===== src/rtl/pipe_en_ctrl.sv =====
// Flow controller for a chain of enable-gated data registers: tracks per-stage
// valid bits, collapses bubbles under back-pressure and drives one load enable per stage.
module pipe_en_ctrl #(
    parameter int Stages = 4,
    parameter int CntW   = $clog2(Stages + 1)
) (
    input  logic              clk_i,
    input  logic              rstn_i,
    input  logic              s_valid_i,
    output logic              s_ready_o,
    output logic              m_valid_o,
    input  logic              m_ready_i,
    input  logic              flush_i,
    output logic [Stages-1:0] en_o,
    output logic [Stages-1:0] vld_o,
    output logic [CntW-1:0]   count_o,
    output logic              idle_o
);

    logic [Stages-1:0] vld_reg;
    logic [Stages-1:0] vld_next;
    logic [Stages-1:0] rdy;
    logic [Stages-1:0] vin;
    logic [CntW-1:0]   cnt_reg;
    logic [CntW-1:0]   cnt_next;
    logic              hold_off;
    logic              accept;
    logic              deliver;

    // Nothing may load while reset is held or the pipe is being flushed.
    assign hold_off = ~rstn_i | flush_i;

    // Ready ripples from the output back towards stage 0.
    always_comb begin
        rdy = '0;
        rdy[Stages-1] = ~vld_reg[Stages-1] | m_ready_i;
        for (int i = Stages - 2; i >= 0; i--) begin
            rdy[i] = ~vld_reg[i] | rdy[i+1];
        end
    end

    genvar gi;
    generate
        for (gi = 0; gi < Stages; gi++) begin : g_stage
            if (gi == 0) begin : g_first
                assign vin[gi] = s_valid_i;
            end else begin : g_rest
                assign vin[gi] = vld_reg[gi-1];
            end
            // Load only when a real beat moves in, so held stages keep their data.
            assign en_o[gi]     = rdy[gi] & vin[gi] & ~hold_off;
            assign vld_next[gi] = rdy[gi] ? vin[gi] : vld_reg[gi];
        end
    endgenerate

    assign s_ready_o = rdy[0] & ~hold_off;
    assign m_valid_o = vld_reg[Stages-1];
    assign accept    = s_valid_i & s_ready_o;
    assign deliver   = m_valid_o & m_ready_i;
    assign cnt_next  = cnt_reg + CntW'(accept) - CntW'(deliver);

    always_ff @(posedge clk_i) begin
        if (!rstn_i) begin
            vld_reg <= '0;
            cnt_reg <= '0;
        end else if (flush_i) begin
            vld_reg <= '0;
            cnt_reg <= '0;
        end else begin
            vld_reg <= vld_next;
            cnt_reg <= cnt_next;
        end
    end

    assign vld_o   = vld_reg;
    assign count_o = cnt_reg;
    assign idle_o  = (cnt_reg == '0);

endmodule


===== config.mk =====
export PLATFORM = asap7
export DESIGN_NAME = pipe_en_ctrl
export DESIGN_NICKNAME = d
export VERILOG_FILES = /design/src/rtl/pipe_en_ctrl.sv
export SDC_FILE = /design/constraint.sdc
export NUM_CORES = 1
export LEC_CHECK = 0
export ABC_CLOCK_PERIOD_IN_PS = 320
export BUFFER_PORTS_ARGS = -buffer_cell BUFx2_ASAP7_75t_R
export CAP_MARGIN = 20
export CORE_UTILIZATION = 35
export CORNER = BC
export CTS_CLUSTER_SIZE = 25
export DETAILED_ROUTE_END_ITERATION = 10
export PLACE_DENSITY = 0.69
export SLEW_MARGIN = 5
export SYNTH_ARGS = -nofsm -noshare
export SYNTH_HDL_FRONTEND = slang
export SYNTH_SLANG_ARGS = --single-unit

===== constraint.sdc =====
# times in ps, capacitances in fF
create_clock -name clk_i -period 320 [get_ports clk_i]
set_clock_uncertainty 5 [all_clocks]
set_input_delay 96 -clock clk_i [delete_from_list [all_inputs] [get_ports clk_i]]
set_output_delay 96 -clock clk_i [all_outputs]
set_load 3 [all_outputs]

==> impl_metrics.json, run 1 <==
{
  "synth.avg_cell_area_sq_um": 0.1226,
  "cp-end-kind": "output port",
  "clockBufferDepth": 2,
  "gp_congestion": 0.4583,
  "max_stage_delay_ps": 26,
  "track_usage": 0.04335,
  "m4_usage": 0.02128,
  "h-tree-depth": 1,
  "totalWireLength_um": 112,
  "outcome": "finished clean",
  "syn-cell-area_sq_um": 6.007,
  "cp_top_family": "simple AND/OR/NAND/NOR gates",
  "hold_class": "flop to flop",
  "num_rows": 15,
  "worstPathRequired_ps": 219,
  "cts_buffers": 3,
  "area_growth_pct": 38.11,
  "io_pins": 19,
  "ant_nets": 0,
  "clkTransAtPathRegs_ps": 11,
  "synth_nets": 55,
  "path_common_cell": "BUFx2",
  "post-route-min-period_ps": 300.8,
  "cp_max_fo": 5,
  "ys_types": 21,
  "yosys_warnings": 1,
  "firstDrtPassIters": 2,
  "diodes": 0,
  "powerDensity_mw_per_mm2": 8950,
  "grt_pass1_vias": 485,
  "crit_chain": "BUFx2 > BUFx3 > OR3x1 > OR2x2 > AND3x1 > BUFx2",
  "wl_per_cell_um": 1.120,
  "crit_type": "primary input to output port",
  "vdd_drop_max_mv": 1.727,
  "rr_startpoint": "vld_o[3]",
  "cts_tree": "done",
  "layout_common_cells": "22 x BUFx2, 10 x INVx1, 7 x DFFHQNx1",
  "hold_buffers": 0,
  "clock.fmax_mhz": 3324,
  "grt_overflow": 0,
  "m3_usage": 0.06601,
  "fin_area_sq_um": 8.296,
  "tightestPinTransition_ps": 46.18,
  "whs_ps": 34.27,
  "total_power_uw": 74.25,
  "p_leak_uw": 0.005145,
  "postCtsSetupBuffers": 0,
  "cts_resized": 0,
  "core-area_sq_um": 16.62,
  "startpoint": "m_ready_i",
  "drv_slew": 0,
  "synth_seq_cells": 7,
  "fin_nets": 77,
  "crit_arrival_ps": 200,
  "final_common_cell": "BUFx2",
  "placed_area_sq_um": 8.004,
  "worstSetupStartpointType": "primary input",
  "synth_area_leaders": "DFFHQNx1 34%, INVx1 7.3%, AND3x1 5.8%, AOI21x1 5.8%, XNOR2x2 5.3%",
  "start_util": 0.3614,
  "port_buffers": 18,
  "design.die.area_sq_um": 37.72,
  "drive_gt1_frac": 0.5286,
  "drt_iter0_drc": 3,
  "fillers": 99,
  "die_w_um": 6.142,
  "setup-violations-final": 0,
  "finalHoldViolations": 0,
  "wl_m2_um": 42,
  "routed_via_density": 4.760,
  "grt_max_degree": 9,
  "cp_slowest_cell": "OR3x1",
  "clock_latency_ps": 28,
  "max-cap-violations": 0,
  "fin_setup_tns_ps": 0,
  "period_share": 0.9401,
  "synthCells": 49,
  "die_h_um": 6.142,
  "post-route-util": 0.4991,
  "critPathBufInv": 3,
  "wl_m3_um": 44,
  "grt_pass1_wl_um": 192,
  "hpwlAfterDp_um": 92.20,
  "busiest_layer": "M2",
  "dr_wl_m4_um": 11,
  "clock_sinks": 7,
  "rsz0062_at_grt": "false",
  "drc_errors": 0,
  "seq_area_frac_synth": 0.3398,
  "min_from": "vld_o[0]",
  "grt_use_m2": 0.08547,
  "synth_top_area_share": 0.3398,
  "vias": 476,
  "synth_top_area_cell": "DFFHQNx1",
  "clockRootBuffer": "BUFx2",
  "relSlewSlack": 0.8557
}
==> final timing paths <==
check | to | cells past startpoint | slack, ps
setup reg to reg | count_o[2] | 8 | 75
setup / recovery | en_o[1] | 6 | 19
hold reg to reg | vld_o[1] | 1 | 34
hold / removal | vld_o[1] | 1 | 34
==> logic make-up (layout without fill, tap and decap cells) <==
logic type,after synthesis,count (layout),share of synthesized area
AO/OA/AOI/OAI,10,10,0.1869
XOR/XNOR,2,2,0.05340
adder cells (fa/ha/maj),1,1,0.03398
buffers and inverters,13,34,0.1335
flip-flops,7,7,0.3398
AND/OR/NAND/NOR,16,16,0.2524
==> metal layers <==
metal,part of all wire,vias to the layer above
M1,-,199
M2,0.38,234
M3,0.39,28
M4,0.098,15
M5,0.12,0
M6,0,0
M7,0,-
==> cell usage after synthesis, drive strengths merged <==
| cell type | count |
|---|---|
| OA211 | 1 |
| OAI21 | 1 |
| FA | 1 |
| NAND2 | 1 |
| DFFHQN | 7 |
| AND3 | 4 |
| INV | 10 |
| NOR2 | 2 |
| AND4 | 2 |
| OR5 | 1 |
| AND2 | 2 |
| AOI22 | 1 |
| AO21 | 1 |
| AOI21 | 3 |
| OA21 | 3 |
| OR3 | 3 |
| OR2 | 1 |
| BUF | 3 |
| XNOR2 | 2 |
==> final cells by class <==
type                    count  area, sq um  area share
multi-input cells          29        3.164      0.3814
flip-flops and latches      7        2.041      0.2460
repair buffers             20        1.487      0.1793
well taps                  30       0.8748      0.1054
inverters                  10       0.4374     0.05272
clock buffers               4       0.2916     0.03515
==> where the power goes <==
group,internal (uW),total (uW),switching [uW]
Sequential,33.7,34.4,0.695
Clock,16.5,29.4,13.0
Combinational,4.78,10.4,5.61
Total,55.0,74.2,19.3
==> flip-flops by register name (all words and copies together), names as in the netlist <==
name and cells:
count_o 3, vld_o 4
==> through the flow <==
step / setup WS (ps) / std cells
after CTS: 19.01 / 100
after floorplan: 11.90 / 49
after global routing: 15.46 / 100
after global placement: 16.47 / 96
after detailed placement: 15.65 / 96
final: 19.18 / 100
Note: power is estimated with default switching activity, not from simulation.
==> run 2, diff against run 1 <==
--- a/config.mk
+++ b/config.mk
@@ -5,6 +5,7 @@
 export SDC_FILE = /design/constraint.sdc
 export NUM_CORES = 1
 export LEC_CHECK = 0
+export ABC_AREA = 1
 export ABC_CLOCK_PERIOD_IN_PS = 320
 export BUFFER_PORTS_ARGS = -buffer_cell BUFx2_ASAP7_75t_R
 export CAP_MARGIN = 20
@@ -12,7 +13,7 @@
 export CORNER = BC
 export CTS_CLUSTER_SIZE = 25
 export DETAILED_ROUTE_END_ITERATION = 10
-export PLACE_DENSITY = 0.69
+export PLACE_DENSITY = 0.68
 export SLEW_MARGIN = 5
 export SYNTH_ARGS = -nofsm -noshare
 export SYNTH_HDL_FRONTEND = slang
==> impl_metrics.json, run 2 <==
{
  "pwr-share-seq": 0.467,
  "io_pins": 19,
  "clockRootBuffer": "BUFx2",
  "firstDrtPassIters": 2,
  "path_common_cell": "BUFx2",
  "final_common_cell": "BUFx2",
  "crit_chain": "BUFx2 > INVx2 > NAND2x2 > INVx4 > OA211x2 > BUFx2",
  "design.die.area_sq_um": 40.36,
  "synth_top_area_share": 0.3077,
  "synth.avg_cell_area_sq_um": 0.1301,
  "grt_overflow": 0,
  "drc_errors": 0,
  "hold_class": "flop to flop",
  "crit_type": "primary input to output port",
  "clkTransAtPathRegs_ps": 11,
  "clockBufferDepth": 2,
  "yosys_warnings": 1,
  "track_usage": 0.03643,
  "cp_slowest_cell": "OA211x2",
  "totalWireLength_um": 102,
  "swShare": 0.2664,
  "seq_area_frac_synth": 0.3077,
  "cts_resized": 0,
  "routed_via_density": 4.588,
  "grt_pass1_vias": 486,
  "wl_per_cell_um": 1.000,
  "synth_seq_cells": 7,
  "synth_comb_area_leader": "simple AND/OR/NAND/NOR gates",
  "hpwlAfterDp_um": 93.40,
  "start_util": 0.3792,
  "clock_latency_ps": 28,
  "finalHoldViolations": 0,
  "clock.fmax_mhz": 3456,
  "vdd_drop_max_mv": 2.127,
  "rsz0062_at_grt": "false",
  "outcome": "finished clean",
  "synth-simple-area-share": 0.3231,
  "drive_gt1_frac": 0.5556,
  "relSlewSlack": 0.8433,
  "crit_arrival_ps": 188,
  "p_switching_uw": 19.46,
  "dp.cells": 98,
  "port_buffers": 18,
  "worstSetupStartpointType": "primary input",
  "fin_nets": 79,
  "diodes": 0,
  "critPathBufInv": 4,
  "max-cap-violations": 0,
  "drt_iter0_drc": 6,
  "grt_use_m2": 0.07579,
  "m4_usage": 0.02680,
  "hold_buffers": 0,
  "synth_area_leaders": "DFFHQNx1 31%, AOI21x1 7.0%, OA21x2 6.2%, OAI21x1 5.3%, NAND3x1 4.8%",
  "p_leak_uw": 0.005445,
  "fillers": 104,
  "synth_nets": 57,
  "synth-async-reset-ratio": 0,
  "cts_tree": "done",
  "post-route-min-period_ps": 289.4,
  "synth_top_area_cell": "DFFHQNx1",
  "area_growth_pct": 36.26,
  "largest_reg_flops": 4,
  "h-tree-depth": 1,
  "r2r_setup_slack_ps": 100,
  "syn-cell-area_sq_um": 6.634,
  "num_rows": 15,
  "grt_max_degree": 8,
  "layout_common_cells": "22 x BUFx2, 7 x INVx1, 7 x DFFHQNx1",
  "vias": 468,
  "cp_top_family": "buffers and inverters",
  "synthTopCellsByCount": "7 x DFFHQNx1, 7 x INVx1, 4 x AOI21x1, 4 x OA21x2",
  "powerDensity_mw_per_mm2": 8082,
  "synthCells": 51,
  "gp_congestion": 0.4787,
  "grt_pass1_wl_um": 187,
  "final_cells": 102,
  "yosys.area_share.adder": 0.03077,
  "ys.flop_type": "DFFHQNx1",
  "setup-violations-final": 0,
  "clkPwrFrac": 0.399,
  "cp-end-kind": "output port",
  "cts_buffers": 3,
  "worstPathRequired_ps": 219,
  "die_w_um": 6.353,
  "core-area_sq_um": 17.50,
  "ys_types": 21,
  "max_stage_delay_ps": 27,
  "ant_nets": 0,
  "synth_compound_area_frac": 0.2022,
  "clock_sinks": 7,
  "m3_usage": 0.05629,
  "drv_slew": 0,
  "period_share": 0.9043,
  "cp_max_fo": 7,
  "power_frac_comb": 0.134,
  "die_h_um": 6.353,
  "postCtsSetupBuffers": 0,
  "ff_latch_area_sq_um": 2.041,
  "busiest_layer": "M2",
  "tightestPinTransition_ps": 50.15,
  "p_int_uw": 53.59,
  "synth-xor-area-share": 0.02418,
  "multi_input_area_sq_um": 3.849,
  "fin_setup_tns_ps": 0
}
run 2: changes by cell type after synthesis, moves of 2 or more:
| cell | delta |
|---|---|
| AND4x2 | -2 |
| BUFx6f | -2 |
| XNOR2x2 | -2 |
| INVx2 | +3 |
| OR3x1 | -2 |
| NAND2x2 | +2 |
| NAND3x1 | +2 |
| NOR2x2 | +2 |
| INVx1 | -3 |
| OAI21x1 | +2 |
run 2: cell families (layout without fill, tap and decap cells):
kind of cell	count (synthesis)	count (layout)
XOR/XNOR	1	1
AO/OA/AOI/OAI	12	12
flip-flops	7	7
buffers and inverters	13	34
adder cells (fa/ha/maj)	1	1
AND/OR/NAND/NOR	17	17
run 2: worst paths after layout:
kind,startpoint,end,cells past startpoint
max,flush_i,en_o[3],6
min,count_o[0],count_o[0],2
max reg2reg,vld_o[1],count_o[2],10
min reg2reg,count_o[0],count_o[0],2
run 2: cell type report:
| type | instances | share of cell area |
|---|---|---|
| Multi-Input combinational cell | 31 | 0.4258 |
| Sequential cell | 7 | 0.2258 |
| Timing Repair Buffer | 18 | 0.1452 |
| Tap cell | 30 | 0.09677 |
| Inverter | 12 | 0.07419 |
| Clock buffer | 4 | 0.03226 |
run 2: through the flow:
step                total power [uW]  cell area (sq um)  utilization  hold WS [ps]  setup slack [ps]
finish                         73.06              9.040       0.5167         38.77             30.62
global route                   75.05              9.040       0.5167         41.20             26.71
CTS                            73.55              9.040       0.5167         39.43             30.57
detailed placement             44.98              8.748       0.5000         39.19             30.57
global placement               44.95              8.748       0.5000         39.25             30.14
floorplan                      41.61              6.634            -         36.72             53.67
run 2: power by group through the flow:
| stage | Combinational, uW | Sequential (uW) | Clock, uW |
|---|---|---|---|
| CTS | 9.88 | 34.1 | 29.6 |
| finish | 9.75 | 34.1 | 29.2 |
| detailed placement | 9.87 | 35.1 | 0 |
| global placement | 9.84 | 35.1 | 0 |
| floorplan | 6.54 | 35.1 | 0 |
| global route | 10.2 | 34.1 | 30.7 |
run 2: tightest hold or removal path: cells and delay by family, from the launching register on:
| family | cells | cell delay [ps] |
|---|---|---|
| DFF | 1 | 39 |
| AOI/OAI and AO/OA | 2 | 15 |
run 2: layer usage:
metal | up-vias | routed length (um)
M2 | 234 | 42
M7 | - | 0
M5 | 0 | 6
M3 | 26 | 42
M1 | 198 | -
M4 | 10 | 10
M6 | 0 | 0
==> run 3, diff against run 2 <==
--- a/config.mk
+++ b/config.mk
@@ -14,6 +14,7 @@
 export CTS_CLUSTER_SIZE = 25
 export DETAILED_ROUTE_END_ITERATION = 10
 export PLACE_DENSITY = 0.68
+export RECOVER_POWER = 50
 export SLEW_MARGIN = 5
 export SYNTH_ARGS = -nofsm -noshare
 export SYNTH_HDL_FRONTEND = slang
==> impl_metrics.json, run 3 (synthesis gave the netlist of run 2 again) <==
{
  "cp-end-kind": "output port",
  "grt_overflow": 0,
  "vias": 468,
  "layout_common_cells": "22 x BUFx2, 8 x INVx1, 7 x DFFHQNx1",
  "totalWireLength_um": 103,
  "worstSetupStartpointType": "primary input",
  "track_usage": 0.03643,
  "drive_gt1_frac": 0.5139,
  "finalHoldViolations": 0,
  "drt_iter0_drc": 9,
  "r2r_setup_slack_ps": 100,
  "io_pins": 19,
  "m3_usage": 0.05629,
  "start_util": 0.3792,
  "vdd_drop_max_mv": 2.126,
  "ant_nets": 0,
  "hold_class": "flop to flop",
  "rsz0062_at_grt": "false",
  "swShare": 0.2648,
  "worstPathRequired_ps": 219,
  "clockRootBuffer": "BUFx2",
  "die_w_um": 6.353,
  "design.die.area_sq_um": 40.36,
  "reg2reg_depth": 10,
  "cp_max_fo": 3,
  "postCtsSetupBuffers": 0,
  "busiest_layer": "M2",
  "crit_type": "primary input to output port",
  "die_h_um": 6.353,
  "clock_sinks": 7,
  "p_switching_uw": 19.30,
  "grt_max_degree": 8,
  "area_growth_pct": 34.28,
  "h-tree-depth": 1,
  "core-area_sq_um": 17.50,
  "pwr-share-seq": 0.468,
  "num_rows": 15,
  "fin_area_sq_um": 8.908,
  "hpwlAfterDp_um": 93.40,
  "routed_via_density": 4.588,
  "port_buffers": 18,
  "grt_pass1_vias": 486,
  "powerDensity_mw_per_mm2": 8181,
  "drv_slew": 0,
  "diodes": 0,
  "final_common_cell": "BUFx2",
  "clock.fmax_mhz": 3339,
  "m4_usage": 0.02680,
  "hold_buffers": 0,
  "drc_errors": 0,
  "fin_setup_tns_ps": 0,
  "clkPwrFrac": 0.400,
  "p_int_uw": 53.58,
  "gp_congestion": 0.4787,
  "cts_tree": "done",
  "crit_arrival_ps": 198,
  "outcome": "finished clean",
  "grt_use_m2": 0.07579,
  "largest_reg_flops": 4,
  "cts_buffers": 3,
  "min_path_cells": 2,
  "tightestPinTransition_ps": 44.60,
  "p_leak_uw": 0.005386,
  "power_frac_comb": 0.132,
  "period_share": 0.9358,
  "firstDrtPassIters": 2,
  "clockBufferDepth": 2,
  "clock_latency_ps": 28,
  "clkTransAtPathRegs_ps": 11,
  "wl_per_cell_um": 1.010,
  "max-cap-violations": 0,
  "placed_area_sq_um": 8.748,
  "relSlewSlack": 0.8606,
  "post-route-min-period_ps": 299.5,
  "fin_nets": 79,
  "setup-violations-final": 0,
  "cts_resized": 0,
  "grt_pass1_wl_um": 187
}
## run 3: cell count changes in the layout (fill, tap and decap cells not counted)
cell,delta
INVx2,-1
NOR2x1,+2
NOR2x2,-2
INVx1,+1
## run 3: worst max-delay path, stage by stage
cell,delay (ps)
BUFx2,13
NOR2x1,20
NAND2x2,17
NOR2x1,16
AOI21x1,16
BUFx2,20
## run 3: per-stage QoR
step                utilization  setup WS [ps]  power (uW)  hold slack (ps)  instances
floorplan                     -          53.67       41.61            36.72         51
global placement         0.5000          30.14       44.95            39.25         98
detailed placement       0.5000          30.57       44.98            39.19         98
CTS                      0.5167          30.57       73.55            39.43        102
global route             0.5092          15.86       74.90            41.20        102
finish                   0.5092          20.55       72.88            38.77        102
## run 3: final cells by class
| cell class | instances | area, sq um |
|---|---|---|
| Fill cell | 106 | 8.588 |
| Multi-Input combinational cell | 31 | 3.732 |
| Sequential cell | 7 | 2.041 |
| Timing Repair Buffer | 18 | 1.312 |
| Tap cell | 30 | 0.8748 |
| Inverter | 12 | 0.6561 |
| Clock buffer | 4 | 0.2916 |
## run 3: worst paths after layout
| path | startpoint | end |
|---|---|---|
| hold / removal | count_o[0] | count_o[0] |
| setup reg to reg | vld_o[3] | count_o[2] |
| hold reg to reg | count_o[0] | count_o[0] |
| setup / recovery | m_ready_i | s_ready_o |
## run 3: routing by layer
layer | wire length, um | share of wire
M2 | 42 | 0.41
M5 | 6 | 0.058
M3 | 42 | 0.41
M4 | 10 | 0.097
M7 | 0 | 0
M6 | 0 | 0
## run 3: power groups by stage
stage               Combinational [uW]  Sequential [uW]  Clock, uW
CTS                               9.88             34.1       29.6
finish                            9.64             34.1       29.2
global placement                  9.84             35.1          0
global route                      10.1             34.1       30.7
floorplan                         6.54             35.1          0
detailed placement                9.87             35.1          0
